`src/rtl/serial_alu_pkg.sv`:
```
`default_nettype none
// ============================================================================
// Package : alu_pkg
// Shared opcodes, FSM state encoding and flag indices for serial_alu.
// Revision: 1.0
// ============================================================================
package alu_pkg;

  localparam logic [2:0] OP_AND = 3'b001;
  localparam logic [2:0] OP_ADD = 3'b010;
  localparam logic [2:0] OP_NOR = 3'b011;
  localparam logic [2:0] OP_SUB = 3'b100;
  localparam logic [2:0] OP_OR  = 3'b101;
  localparam logic [2:0] OP_XOR = 3'b110;

  typedef enum logic [1:0] {
    ST_IDLE = 2'd0,
    ST_RUN  = 2'd1,
    ST_DONE = 2'd2
  } state_t;

  localparam int FLAG_ZF = 0;
  localparam int FLAG_CF = 1;
  localparam int FLAG_SF = 2;
  localparam int FLAG_OF = 3;

  function automatic logic op_is_legal(input logic [2:0] op);
    return (op != 3'b000) && (op != 3'b111);
  endfunction

  function automatic logic op_is_arith(input logic [2:0] op);
    return (op == OP_ADD) || (op == OP_SUB);
  endfunction

endpackage
`default_nettype wire

```
`src/rtl/serial_alu_digit_slice.sv`:
```
`default_nettype none
// ============================================================================
// Module  : alu_digit_slice
// Combinational DIGIT-bit logic unit and ripple adder for one digit.
// Revision: 1.0
// ============================================================================
module alu_digit_slice #(
  parameter int DIGIT = 1
) (
  input  logic [DIGIT-1:0] a,
  input  logic [DIGIT-1:0] b,
  input  logic             cin,
  input  logic [2:0]       opcode,
  output logic [DIGIT-1:0] y,
  output logic             cout,
  output logic             c_msb
);
  import alu_pkg::*;

  logic [DIGIT-1:0] b_eff;
  logic [DIGIT-1:0] sum;
  logic [DIGIT:0]   carry;

  // Subtraction is A + ~B + 1; the +1 arrives as the initial carry.
  always_comb begin
    b_eff    = (opcode == OP_SUB) ? ~b : b;
    sum      = '0;
    carry    = '0;
    carry[0] = cin;
    for (int i = 0; i < DIGIT; i++) begin
      sum[i]     = a[i] ^ b_eff[i] ^ carry[i];
      carry[i+1] = (a[i] & b_eff[i]) | (carry[i] & (a[i] ^ b_eff[i]));
    end
  end

  always_comb begin
    y     = '0;
    cout  = 1'b0;
    c_msb = carry[DIGIT-1];
    case (opcode)
      OP_AND: y = a & b;
      OP_OR:  y = a | b;
      OP_NOR: y = ~(a | b);
      OP_XOR: y = a ^ b;
      OP_ADD, OP_SUB: begin
        y    = sum;
        cout = carry[DIGIT];
      end
      default: y = '0;
    endcase
  end

endmodule
`default_nettype wire

```
`src/rtl/serial_alu.sv`:
```
`default_nettype none
// ============================================================================
// Module  : serial_alu
// Digit-serial ALU: WIDTH-bit operands, DIGIT bits per clock, start/busy/done.
// Revision: 1.0
// ============================================================================
module serial_alu #(
  parameter int WIDTH = 4,
  parameter int DIGIT = 1
) (
  input  logic             clk,
  input  logic             rst,
  input  logic             start,
  input  logic [2:0]       opcode,
  input  logic [WIDTH-1:0] A,
  input  logic [WIDTH-1:0] B,
  output logic             busy,
  output logic             done,
  output logic [WIDTH:0]   C,
  output logic             ZF,
  output logic             CF,
  output logic             SF,
  output logic             OF
);
  import alu_pkg::*;

  localparam int N  = WIDTH / DIGIT;
  localparam int KW = $clog2(N) + 1;

  state_t           state_q, state_d;
  logic [KW-1:0]    k_q, k_d;
  logic [WIDTH-1:0] a_q, a_d;
  logic [WIDTH-1:0] b_q, b_d;
  logic [2:0]       op_q, op_d;
  logic             carry_q, carry_d;
  logic [WIDTH:0]   c_q, c_d;
  logic [3:0]       flags_q, flags_d;

  logic [DIGIT-1:0] a_dig;
  logic [DIGIT-1:0] b_dig;
  logic [DIGIT-1:0] y_dig;
  logic             slice_cout;
  logic             slice_cmsb;
  logic             accept;
  logic             last;
  logic             cf_fin;
  logic             of_fin;

  // Digit select from the latched operands.
  always_comb begin
    a_dig = '0;
    b_dig = '0;
    for (int j = 0; j < N; j++) begin
      if (k_q == KW'(j)) begin
        a_dig = a_q[j*DIGIT +: DIGIT];
        b_dig = b_q[j*DIGIT +: DIGIT];
      end
    end
  end

  alu_digit_slice #(
    .DIGIT (DIGIT)
  ) u_slice (
    .a      (a_dig),
    .b      (b_dig),
    .cin    (carry_q),
    .opcode (op_q),
    .y      (y_dig),
    .cout   (slice_cout),
    .c_msb  (slice_cmsb)
  );

  always_comb begin
    state_d = state_q;
    k_d     = k_q;
    a_d     = a_q;
    b_d     = b_q;
    op_d    = op_q;
    carry_d = carry_q;
    c_d     = c_q;
    flags_d = flags_q;
    accept  = start && op_is_legal(opcode);
    last    = (k_q == KW'(N - 1));
    // Carry-out of an ADD is the carry flag; for SUB it is inverted into a borrow.
    cf_fin  = op_is_arith(op_q) && (slice_cout ^ (op_q == OP_SUB));
    of_fin  = op_is_arith(op_q) && (slice_cmsb ^ slice_cout);

    case (state_q)
      ST_RUN: begin
        for (int j = 0; j < N; j++) begin
          if (k_q == KW'(j)) begin
            c_d[j*DIGIT +: DIGIT] = y_dig;
          end
        end
        carry_d = slice_cout;
        k_d     = k_q + KW'(1);
        if (last) begin
          state_d          = ST_DONE;
          c_d[WIDTH]       = cf_fin;
          flags_d[FLAG_ZF] = (c_d[WIDTH-1:0] == '0);
          flags_d[FLAG_CF] = cf_fin;
          flags_d[FLAG_SF] = c_d[WIDTH-1];
          flags_d[FLAG_OF] = of_fin;
        end
      end
      ST_DONE: state_d = ST_IDLE;
      default: state_d = ST_IDLE;
    endcase

    // Accepting from DONE as well as IDLE gives back-to-back operation.
    if ((state_q != ST_RUN) && accept) begin
      state_d = ST_RUN;
      a_d     = A;
      b_d     = B;
      op_d    = opcode;
      k_d     = '0;
      c_d     = '0;
      carry_d = (opcode == OP_SUB);
    end
  end

  always_ff @(posedge clk or posedge rst) begin
    if (rst) begin
      state_q <= ST_IDLE;
      k_q     <= '0;
      a_q     <= '0;
      b_q     <= '0;
      op_q    <= '0;
      carry_q <= 1'b0;
      c_q     <= '0;
      flags_q <= '0;
    end else begin
      state_q <= state_d;
      k_q     <= k_d;
      a_q     <= a_d;
      b_q     <= b_d;
      op_q    <= op_d;
      carry_q <= carry_d;
      c_q     <= c_d;
      flags_q <= flags_d;
    end
  end

  assign busy = (state_q == ST_RUN);
  assign done = (state_q == ST_DONE);
  assign C    = c_q;
  assign ZF   = flags_q[FLAG_ZF];
  assign CF   = flags_q[FLAG_CF];
  assign SF   = flags_q[FLAG_SF];
  assign OF   = flags_q[FLAG_OF];

endmodule
`default_nettype wire

```
`config.mk`:
```
export PLATFORM = ihp-sg13g2
export DESIGN_NAME = serial_alu
export DESIGN_NICKNAME = d
export VERILOG_FILES = /design/src/rtl/serial_alu_pkg.sv /design/src/rtl/serial_alu_digit_slice.sv /design/src/rtl/serial_alu.sv
export SDC_FILE = /design/constraint.sdc
export NUM_CORES = 1
export LEC_CHECK = 0
export ABC_CLOCK_PERIOD_IN_PS = 2160
export BUFFER_PORTS_ARGS = -buffer_cell sg13g2_buf_2
export CORE_MARGIN = 30
export CORE_UTILIZATION = 40
export CTS_CLUSTER_DIAMETER = 80
export DETAILED_ROUTE_END_ITERATION = 10
export HOLD_SLACK_MARGIN = 0.08
export SYNTH_ARGS = -nofsm -noshare
export SYNTH_HDL_FRONTEND = slang
export SYNTH_HIERARCHICAL = 1
export SYNTH_SLANG_ARGS = --single-unit
export TNS_END_PERCENT = 10
```
`constraint.sdc`:
```
create_clock -name clk -period 2.16 [get_ports clk]
set_input_delay 0 -clock clk [delete_from_list [all_inputs] [get_ports clk]]
set_output_delay 0 -clock clk [all_outputs]
set_load 0.03 [all_outputs]
```
=== Yosys cells after proc, flatten, opt, wreduce, memory -nomap -nowiden ===
Index checks and enable logic that the tools add are counted.

* Output and inout port bits: 11
* Bits in registers: 26
* Bits of input ports: 14
* Word-level logic and storage cells: 80

* Bitwise logic cells: 12
* Multiplexer cells: 29
* Eq/ne operators: 15
* $add $sub $neg: 1
* Reductions and logical operators: 14

{| class="wikitable"
|+ Operators with widths
! kind !! number
|-
| $mux W1 || 21
|-
| $eq A3 B2 Y1 const B || 4
|-
| $eq A3 B3 Y1 const B || 4
|-
| $mux W5 || 2
|-
| $eq A3 B1 Y1 const B || 2
|-
| $mux W2 || 3
|-
| $mux W3 || 2
|-
| $logic_and A1 B1 Y1 || 5
|-
| $pmux W1 S5 || 1
|-
| $xor A1 B1 Y1 || 5
|-
| $logic_not A4 Y1 || 1
|-
| $reduce_and A2 Y1 || 2
|-
| $reduce_bool A2 Y1 || 2
|-
| $add A3 B1 Y3 const B || 1
|-
| $and A1 B1 Y1 || 3
|-
| $logic_not A3 Y1 || 1
|-
| $ne A3 B1 Y1 const B || 1
|-
| $ne A3 B3 Y1 const B || 1
|-
| $reduce_bool A3 Y1 || 1
|-
| $eq A2 B1 Y1 const B || 1
|-
| $eq A2 B2 Y1 const B || 1
|-
| $ne A2 B1 Y1 const B || 1
|-
| $not A1 Y1 || 2
|-
| $or A1 B1 Y1 || 2
|-
| 2 further kinds || 2
|}

=== Depth between registers and ports, before layout ===
Gate-level depths: netlist of run 1.

* Depth in word-level cells: 16
* Gate-level depth with buffers: 11
* Mapped depth without buffers: 10

=== Modules after synthesis ===
Netlist of run 1, hierarchy kept.

{| class="wikitable"
|+ By module, submodules not included
! module !! times used !! sequential area each (µm²) !! area an instance (µm²) !! cells an instance
|-
| serial_alu || 1 || 1,273.7 || 2,385.9 || 128
|-
| alu_digit_slice || 1 || 0.0 || 277.5 || 27
|}

=== Worst setup path before layout of run 1 ===
Ideal clock, no wire load.

* Kind: register to register
* From: reg k_q[0]
* To: reg flags_q[0]
* Period minus slack after synthesis: 1.557 ns
* Stages on the path, launching flop included: 12
* Required time: 2.043 ns
* Setup slack: 0.603 ns
* Library setup time: 0.117 ns
* Buffers on the path: 1
* Arrival time: 1.440 ns
* Cells stage by stage: dfrbpq_1 -> buf_8 -> mux4_1 -> nor2b_1 -> or2_1 -> o21ai_1 -> a221oi_1 -> a22oi_1 -> nor2_1 -> o21ai_1 -> a221oi_1 -> a21o_1

* Elaborated cells on any way between the ends: 31
* Those cells by class: 3 x eq/ne; 18 x mux; 7 x bitwise; 3 x reduce/logical

{| class="wikitable"
|+ RTL lines
! item !! line !! text
|-
| start, declared || serial_alu.sv:31 || <nowiki>logic [KW-1:0] k_q, k_d;</nowiki>
|-
| start signal, assigned || serial_alu.sv:134 || <nowiki>k_q <= k_d;</nowiki>
|-
| $logic_not A3 Y1 || serial_alu.sv:54 || <nowiki>if (k_q == KW'(j)) begin</nowiki>
|-
| $mux W1 (3 in series) || serial_alu.sv:54 ||
|-
| $mux W1 * || serial_alu.sv:54 ||
|-
| named net a_dig || serial_alu.sv:39 || <nowiki>logic [DIGIT-1:0] a_dig;</nowiki>
|-
| $xor A1 B1 Y1 / $or A1 B1 Y1 (equally long branches) || serial_alu_digit_slice.sv:31, serial_alu_digit_slice.sv:42, serial_alu_digit_slice.sv:43 ||
|-
| $xor A1 B1 Y1 / $not A1 Y1 (equally long branches) || serial_alu_digit_slice.sv:31, serial_alu_digit_slice.sv:43 ||
|-
| $pmux W1 S5 * || serial_alu_digit_slice.sv:40 || <nowiki>case (opcode)</nowiki>
|-
| named net y_dig || serial_alu.sv:41 || <nowiki>logic [DIGIT-1:0] y_dig;</nowiki>
|-
| $mux W1 || serial_alu.sv:91 || <nowiki>if (k_q == KW'(j)) begin</nowiki>
|-
| $mux W1 || serial_alu.sv:88 || <nowiki>case (state_q)</nowiki>
|-
| $logic_not A4 Y1 * || serial_alu.sv:100 || <nowiki>flags_d[FLAG_ZF] = (c_d[WIDTH-1:0] == '0);</nowiki>
|-
| end signal, assigned || serial_alu.sv:140 || <nowiki>flags_q <= flags_d;</nowiki>
|-
| end, declared || serial_alu.sv:37 || <nowiki>logic [3:0] flags_q, flags_d;</nowiki>
|}

The timed path passes the listed nets; every way through them passes the cells marked *. The select of a mux whose other input is x is not followed.
A chain may end at the register's enable or synchronous reset.

=== Final worst setup path of run 1 ===
Ends and elaborated chain as after synthesis.

==> flow_summary.yaml, run 1 <==
outcome:
  status: "finished, final reports clean"
synth:
  syn_area_per_cell_sq_um: 17.2
  syn_inst: 155
  ys_warn_count: 4
  synth.cell_area_sq_um: 2660
  yosys.area.top_type: "dfrbpq_1"
  synth_nets: 169
  ys_ff_latch: 26
  ys_top_cells_by_count: "dfrbpq_1, o21ai_1, nor2_1"
  synth_top_area_share: 0.478
  yosysSeqAreaShare: 0.478
  ys_top_cells_by_area: "dfrbpq_1, mux2_1, o21ai_1"
  yosysMostFrequentCell: "dfrbpq_1"
  synth.distinct_cells: 29
  yosys_most_used_dff: "dfrbpq_1"
setup_path:
  cp.required_ps: 2240
  path_delay_family: "compound AO/OA/AOI/OAI gates"
  path_class: "reg2reg"
  critPathSlowestCell: "nor2b_1"
  worstRegToRegCells: 10
  r2r_slack_ps: 340
  worstPathArrival_ps: 1900
  worst-path-buf-inv: 0
  rr_endpoint: "flags_q[0]"
  cp_slowest_stage_delay_ps: 270
  start_kind: "flip-flop"
  path_cells: "mux4_1 > nor2b_1 > or2_1 > o21ai_1 > a221oi_1 > a22oi_1 > nor2_1 > o21ai_1 > a221oi_1 > a21o_1"
  reg2reg_from: "k_q[0]"
  end_kind: "flip-flop"
  cp_max_fo: 8
clocking:
  cts_made_buffers: 5
  cts_sinks: 26
  cts_tree: "done"
  htreeDepth: 2
  cts_resized: 0
  cts_buffer_depth: 2
  clkTransAtPathRegs_ps: 50
  insertion_delay_ps: 190
  postCtsSetupBuffers: 0
  root_buffer: "buf_4"
timing:
  tns_ps: 0
  setup_viol: 0
  slew_headroom: 0.857
  period_minus_slack_ps: 1820
  hold_ws_ps: 112
  fmax_mhz: 550
  fin_crit_sh: 0.842
  rsz0062_at_grt: "no"
  worst_pin_slew_ps: 359
  drv_slew: 0
  skew_ps: 2.20
  finalHoldViolations: 0
  fanout_violations: 0
global_routing:
  grt_pass1_wl_mm: 7.74
  grt_usage: 0.0342
  grt.overflow.total: 0
  grt_pass1_vias: 1201
  grt_max_degree: 9
  antenna_found_initial: 0
floorplanning:
  die_h_um: 142
  die_x_um: 142
  start_util: 0.414
  core_area_sq_um: 6440
  tap_cells: 0
  rows: 21
  pin_count: 25
  die_area_sq_um: 20100
route:
  detail-route-antenna-nets: 0
  drcViolationCount: 0
  vias: 1266
  totalWireLength_mm: 5.02
  wl_per_cell_um: 25.1
  vias_per_cell: 6.33
  firstDrtPassIters: 4
  drt_iter0_drc: 54
power:
  intPower_mw: 1.47
  p_seq_frac: 0.481
  pwr-share-comb: 0.433
  p_switching_mw: 0.717
  clkPwrFrac: 0.086
  total_power_mw: 2.19
  power-per-cell-area_nw_per_um2: 700
  ir_drop_mv: 8.98
  swShare: 0.328
  leakage_nw: 225
placed_design:
  port_buffers: 24
  dp.cells: 182
  gp_congestion: 0.508
  place_hpwl_mm: 3.91
final_layout:
  multiInputGateArea_sq_um: 1240
  n_antenna_cell: 0
  num-nets-final: 214
  layout.cells.non_filler: 200
  ff_latch_area_sq_um: 1270
  area_growth_pct: 17.2
  fill_cells: 380
  layout-drive-gt1-share: 0.165
job:
  cap_violations: 0
worst_hold_path:
  hold_class: "in2async"
==> layer usage <==
layer	vias to the layer above	global-route usage	wire length [um]
Metal1	654	-	-
Metal2	560	0.0888	2680
Metal3	52	0.0521	2100
Metal4	0	0	244
Metal5	-	0	0
==> cells by family after synthesis <==
group | after synthesis | share of synthesized area
compound gates | 39 | 0.147
flops | 26 | 0.478
xor+xnor | 4 | 0.0218
mux | 13 | 0.104
simple gates | 56 | 0.192
buf+inv | 17 | 0.0572
==> worst reg2reg max path, stage delays in order, from the launching register on <==
cell and delay [ps]:
dfrbpq_1 210, mux4_1 210, nor2b_1 270, or2_1 170, o21ai_1 90, a221oi_1 170, a22oi_1 120, nor2_1 120
o21ai_1 70, a221oi_1 170, a21o_1 100
==> flip-flops by register name, indices dropped and copies added, names as in the netlist <==
name     cells
b_q          4
k_q          3
C            5
a_q          4
flags_q      4
state_q      2
carry_q      1
op_q         3
==> cell usage in the layout (no fill, tap or decap) <==
cell / synthesis / layout
mux4_1: 2 / 2
xnor2_1: 2 / 2
nand4_1: 1 / 1
or2_1: 3 / 3
inv_1: 9 / 11
nor3_1: 1 / 1
o21ai_1: 22 / 22
a21oi_1: 6 / 6
buf_1: 3 / 11
nand3b_1: 2 / 2
a21o_1: 4 / 4
nand2_2: 1 / 1
nand3_1: 4 / 4
dlygate4sd3_1: 0 / 11
buf_4: 4 / 5
nor4_1: 1 / 1
nor2_1: 15 / 15
and2_1: 4 / 4
mux2_1: 11 / 11
buf_2: 0 / 24
nand2_1: 7 / 7
nand2b_1: 3 / 3
xor2_1: 2 / 2
nor2b_2: 2 / 2
nand2b_2: 1 / 1
dfrbpq_1: 26 / 26
a22oi_1: 4 / 4
a221oi_1: 3 / 3
nor2b_1: 6 / 6
or3_1: 5 / 5
==> worst max path at each step <==
stage	from	depth (start not counted)	slack (ps)	endpoint
after floorplan	k_q[0]	11	600	flags_q[0]
after CTS	k_q[0]	10	360	flags_q[0]
after global routing	k_q[0]	10	250	flags_q[0]
after global placement	k_q[0]	10	500	flags_q[0]
final	k_q[0]	10	340	flags_q[0]
after detailed placement	k_q[0]	10	440	flags_q[0]
==> stage by stage <==
step                 util  instance area [sq um]  worst slack, ps
detailed placement  0.444                   2860              444
finish              0.485                   3120              342
global route        0.485                   3120              246
CTS                 0.485                   3120              361
floorplan               -                   2660              603
global placement    0.444                   2860              497
==> power groups by stage <==
stage	clock, mW	sequential (mW)	combinational (mW)
2_1_floorplan	0	1.08	0.716
3_3_place_gp	0	1.05	0.889
3_5_place_dp	0	1.06	0.919
4_1_cts	0.195	1.05	0.948
5_1_grt	0.210	1.07	1.03
6_report	0.188	1.05	0.947
==> area by class of cell <==
class	instances	share of cell area
Sequential cell	26	0.408
Multi-Input combinational cell	112	0.397
Timing Repair Buffer	46	0.153
Clock buffer	5	0.0233
Inverter	9	0.0157
Clock inverter	2	0.00349
==> timing repair <==
action | CTS | global route
setup endpoints to repair | 0 | 0
hold buffers | 11 | 0
hold endpoints to repair | 11 | 0
Note: power is estimated with default switching activity, not from simulation.
==> inputs of run 2 (changes only) <==
ABC_CLOCK_PERIOD_IN_PS = 1500   (was 2160)
clock period = 1.5 ns   (was 2.16 ns; I/O delays follow)
==> flow_summary.yaml, run 2 (synthesis gave the netlist of run 1 again) <==
global_routing:
  antenna_found_initial: 0
  grt_pass1_vias: 1291
  grt_usage: 0.0362
  grt.overflow.total: 0
  grt_max_degree: 9
  grt_pass1_wl_mm: 8.20
route:
  vias_per_cell: 6.00
  drcViolationCount: 0
  drt_iter0_drc: 58
  vias: 1278
  detail-route-antenna-nets: 0
  firstDrtPassIters: 4
  wl_per_cell_um: 24.3
  totalWireLength_mm: 5.17
clocking:
  insertion_delay_ps: 190
  cts_sinks: 26
  cts_tree: "done"
  clkTransAtPathRegs_ps: 50
  cts_made_buffers: 5
  root_buffer: "buf_4"
  cts_buffer_depth: 2
  htreeDepth: 2
setup_path:
  critPathSlowestCell: "dfrbpq_2"
  path_class: "reg2reg"
  path_delay_family: "compound AO/OA/AOI/OAI gates"
  end_kind: "flip-flop"
  worstPathArrival_ps: 1650
  path_cells: "mux4_1 > nor2b_2 > or2_1 > o21ai_1 > a221oi_1 > a22oi_1 > nor2_2 > o21ai_1 > a221oi_1 > a21o_1"
  cp.required_ps: 1580
  start_kind: "flip-flop"
  cp_slowest_stage_delay_ps: 200
  cp_max_fo: 8
  worst-path-buf-inv: 0
floorplanning:
  core_area_sq_um: 6440
  start_util: 0.414
  rows: 21
  tap_cells: 0
  die_x_um: 142
  die_h_um: 142
  pin_count: 25
  die_area_sq_um: 20100
final_layout:
  largest_register_ffs: 5
  area_growth_pct: 21.5
  layout_common_cells: "buf_2, dfrbpq_1, o21ai_1, buf_1, nor2_1"
  num-nets-final: 227
  layout_commonest_cell: "buf_2"
  n_antenna_cell: 0
  layout-drive-gt1-share: 0.188
  final_cell_area_sq_um: 3240
  fill_cells: 374
placed_design:
  gp_congestion: 0.503
  dpl-instance-area_sq_um: 2920
  place_hpwl_mm: 3.98
  port_buffers: 24
timing:
  worst_pin_slew_ps: 223
  fin_crit_sh: 1.05
  rsz0062_at_grt: "yes"
  slew_headroom: 0.911
  layout_setup_ws_ps: -69.3
  finalHoldViolations: 0
  fmax_mhz: 637
  period_minus_slack_ps: 1570
  drv_slew: 0
  fanout_violations: 0
  hold_ws_ps: 98.5
  skew_ps: 3.91
  setup_viol: 5
power:
  ir_drop_mv: 11.6
  power-per-cell-area_nw_per_um2: 1030
  leakage_nw: 218
job:
  cap_violations: 0
outcome:
  violations: "setup timing"
  status: "complete, but fails checks"
worst_hold_path:
  hold_class: "in2reg"
==> run 2: cell types whose count changed in the layout (fill, tap and decap cells not counted), sizes merged <==
cell,change
buf,+13
==> run 2: worst paths after layout <==
path | startpoint | end | slack, ps | depth (start not counted)
worst max-delay path | k_q[0] | flags_q[0] | -70 | 10
worst min-delay path | start | carry_q | 100 | 4
worst max register to register | k_q[0] | flags_q[0] | -70 | 10
worst min register to register | flags_q[2] | flags_q[2] | 290 | 2
max in group asynchronous | rst | b_q[0] | 1070 | 3
min in group asynchronous | rst | k_q[0] | 140 | 2
==> run 2: through the flow <==
stage	std cells	utilization	setup slack [ps]	TNS [ps]	power [mW]
final	213	0.502	-69.3	-114	3.32
after global routing	213	0.502	-142	-815	3.52
after CTS	210	0.499	-26.2	-31.0	3.28
after detailed placement	189	0.453	-69.1	-167	2.93
after global placement	189	0.453	11.9	0	2.87
after floorplan	155	-	28.4	0	2.60
==> run 2: cell type report <==
type                            count  area, sq um  area share
Clock inverter                      2         10.9     0.00337
Timing Repair Buffer               59          575       0.178
Inverter                            9         49.0      0.0151
Multi-Input combinational cell    112         1250       0.387
Clock buffer                        5         72.6      0.0224
Sequential cell                    26         1280       0.394
==> run 2: where the power goes <==
group	internal (mW)	switching (mW)
clock	0.127	0.145
combinational	0.742	0.788
sequential	1.35	0.162
==> run 2: repair_timing <==
item	CTS	global route
pin swaps	4	3
setup endpoints to repair	9	9
hold buffers	11	0
hold endpoints to repair	12	0
gates resized for setup	4	1
cloned	0	0
setup buffers	3	3
==> run 2: routing by layer <==
metal   routed length, um  GRT usage  vias up
Metal4                153          0        2
Metal2               2900     0.0943      565
Metal1                  -          -      677
Metal5                 25          0        -
Metal3               2090     0.0550       34
==> run 2: tightest hold or removal path, cell delays in order <==
cell and delay [ps]:
buf_2 80, nand3_1 40, o21ai_1 60, a21oi_1 50
==> inputs of run 3 (changes only) <==
CORE_UTILIZATION = 51   (was 40)
PLACE_DENSITY = 0.77   (was unset)
==> flow_summary.yaml, run 3 (synthesis gave the netlist of run 1 again) <==
floorplanning:
  die_x_um: 132
  rows: 19
  die_area_sq_um: 17500
  die_h_um: 132
  start_util: 0.515
  pin_count: 25
  tap_cells: 0
  core_area_sq_um: 5170
outcome:
  status: "complete, but fails checks"
  violations: "setup timing"
power:
  leakage_nw: 139
  swShare: 0.335
  intPower_mw: 2.22
  clkPwrFrac: 0.083
  ir_drop_mv: 6.61
  p_seq_frac: 0.455
  power-per-cell-area_nw_per_um2: 1030
  total_power_mw: 3.34
  p_switching_mw: 1.12
  pwr-share-comb: 0.462
timing:
  layout_setup_ws_ps: -73.8
  rsz0062_at_grt: "yes"
  finalHoldViolations: 0
  worst_pin_slew_ps: 225
  fin_crit_sh: 1.05
  setup_viol: 9
  slew_headroom: 0.910
  drv_slew: 0
  period_minus_slack_ps: 1570
  fanout_violations: 0
  skew_ps: 3.58
  fmax_mhz: 635
final_layout:
  largest_register_ffs: 5
  area_growth_pct: 21.7
  layout.cells.non_filler: 213
  ff_latch_area_sq_um: 1280
  layout_common_cells: "buf_2, dfrbpq_1, o21ai_1, buf_1, nor2_1"
  num-nets-final: 227
  multiInputGateArea_sq_um: 1260
  n_antenna_cell: 0
  layout_commonest_cell: "buf_2"
  fill_cells: 278
  layout-drive-gt1-share: 0.192
placed_design:
  place_ws_ps: -73.7
  place_hpwl_mm: 3.96
  dp.cells: 187
  gp_congestion: 0.501
  port_buffers: 24
worst_hold_path:
  hold_class: "in2reg"
route:
  detail-route-antenna-nets: 0
  vias_per_cell: 6.03
  vias: 1284
  drcViolationCount: 0
  drt_iter0_drc: 67
  totalWireLength_mm: 5.34
  firstDrtPassIters: 4
  wl_per_cell_um: 25.0
global_routing:
  grt_pass1_vias: 1270
  grt_usage: 0.0411
  grt.overflow.total: 0
  grt_max_degree: 9
  grt_pass1_wl_mm: 8.16
  antenna_found_initial: 0
setup_path:
  cp_max_fo: 7
  cp.required_ps: 1580
  worstPathArrival_ps: 1650
  critPathSlowestCell: "mux4_1"
  path_delay_family: "simple AND/OR/NAND/NOR gates"
  cp_slowest_stage_delay_ps: 230
  path_cells: "mux4_1 > nor2b_2 > buf_1 > nor3_1 > o21ai_1 > and2_1 > a22oi_1 > nand3b_1 > buf_2 > buf_1 > o21ai_1"
  worst-path-buf-inv: 3
  path_class: "reg2reg"
  start_kind: "flip-flop"
  end_kind: "flip-flop"
clocking:
  clkTransAtPathRegs_ps: 50
  cts_tree: "done"
  cts_sinks: 26
  root_buffer: "buf_4"
  cts_made_buffers: 5
  htreeDepth: 2
  cts_buffer_depth: 2
  insertion_delay_ps: 200
job:
  cap_violations: 0
## run 3: cell types whose count changed in the layout (fill, tap and decap cells not counted)
cell | before | now
a21oi_1 | 6 | 5
a21oi_2 | 0 | 1
## run 3: per-layer routing
metal   wire (um)  GRT usage
Metal2       2950      0.104
Metal3       2260     0.0646
Metal4        126          0
Metal5          0          0
## run 3: worst paths after layout
path	from	to	slack (ps)	cells after the start
worst max-delay path	k_q[0]	C[0]	-70	11
worst min-delay path	start	carry_q	100	4
worst max register to register	k_q[0]	C[0]	-70	11
worst min register to register	flags_q[2]	flags_q[2]	300	2
max in group asynchronous	rst	flags_q[3]	880	4
min in group asynchronous	rst	k_q[1]	160	2
## run 3: layout make-up
class,instances,share of cell area
Clock inverter,2,0.00336
Sequential cell,26,0.394
Multi-Input combinational cell,112,0.388
Clock buffer,5,0.0224
Timing Repair Buffer,59,0.177
Inverter,9,0.0151
## run 3: power groups by stage
| stage | logic [mW] | registers, mW | clock network (mW) |
|---|---|---|---|
| floorplan | 1.05 | 1.55 | 0 |
| global placement | 1.33 | 1.52 | 0 |
| detailed placement | 1.39 | 1.53 | 0 |
| CTS | 1.47 | 1.52 | 0.286 |
| global route | 1.67 | 1.54 | 0.311 |
| finish | 1.54 | 1.52 | 0.278 |
## run 3: worst register-to-register path, delay by kind of cell (launching register included)
family | cells | stage delay [ps]
and+or+nand+nor | 4 | 420
buffers and inverters | 3 | 300
AOI/OAI and AO/OA | 3 | 280
muxes | 1 | 230
DFF | 1 | 220
## run 3: repair_timing
item                                    in CTS  in global routing
endpoints found under the setup margin       9                  9
resized for setup                            5                  1
hold endpoints to repair                    11                  0
setup buffers                                3                  5
hold buffers                                11                  0
pin swaps                                    3                  6
## run 3: per-stage QoR
stage               TNS [ps]  area (sq um)  hold slack, ps  utilization
floorplan                  0          2670            81.5            -
global placement           0          2900             180        0.561
detailed placement      -375          2900             185        0.561
CTS                    -46.5          3200            93.0        0.619
global route           -1130          3240            98.9        0.627
finish                  -370          3240             102        0.627
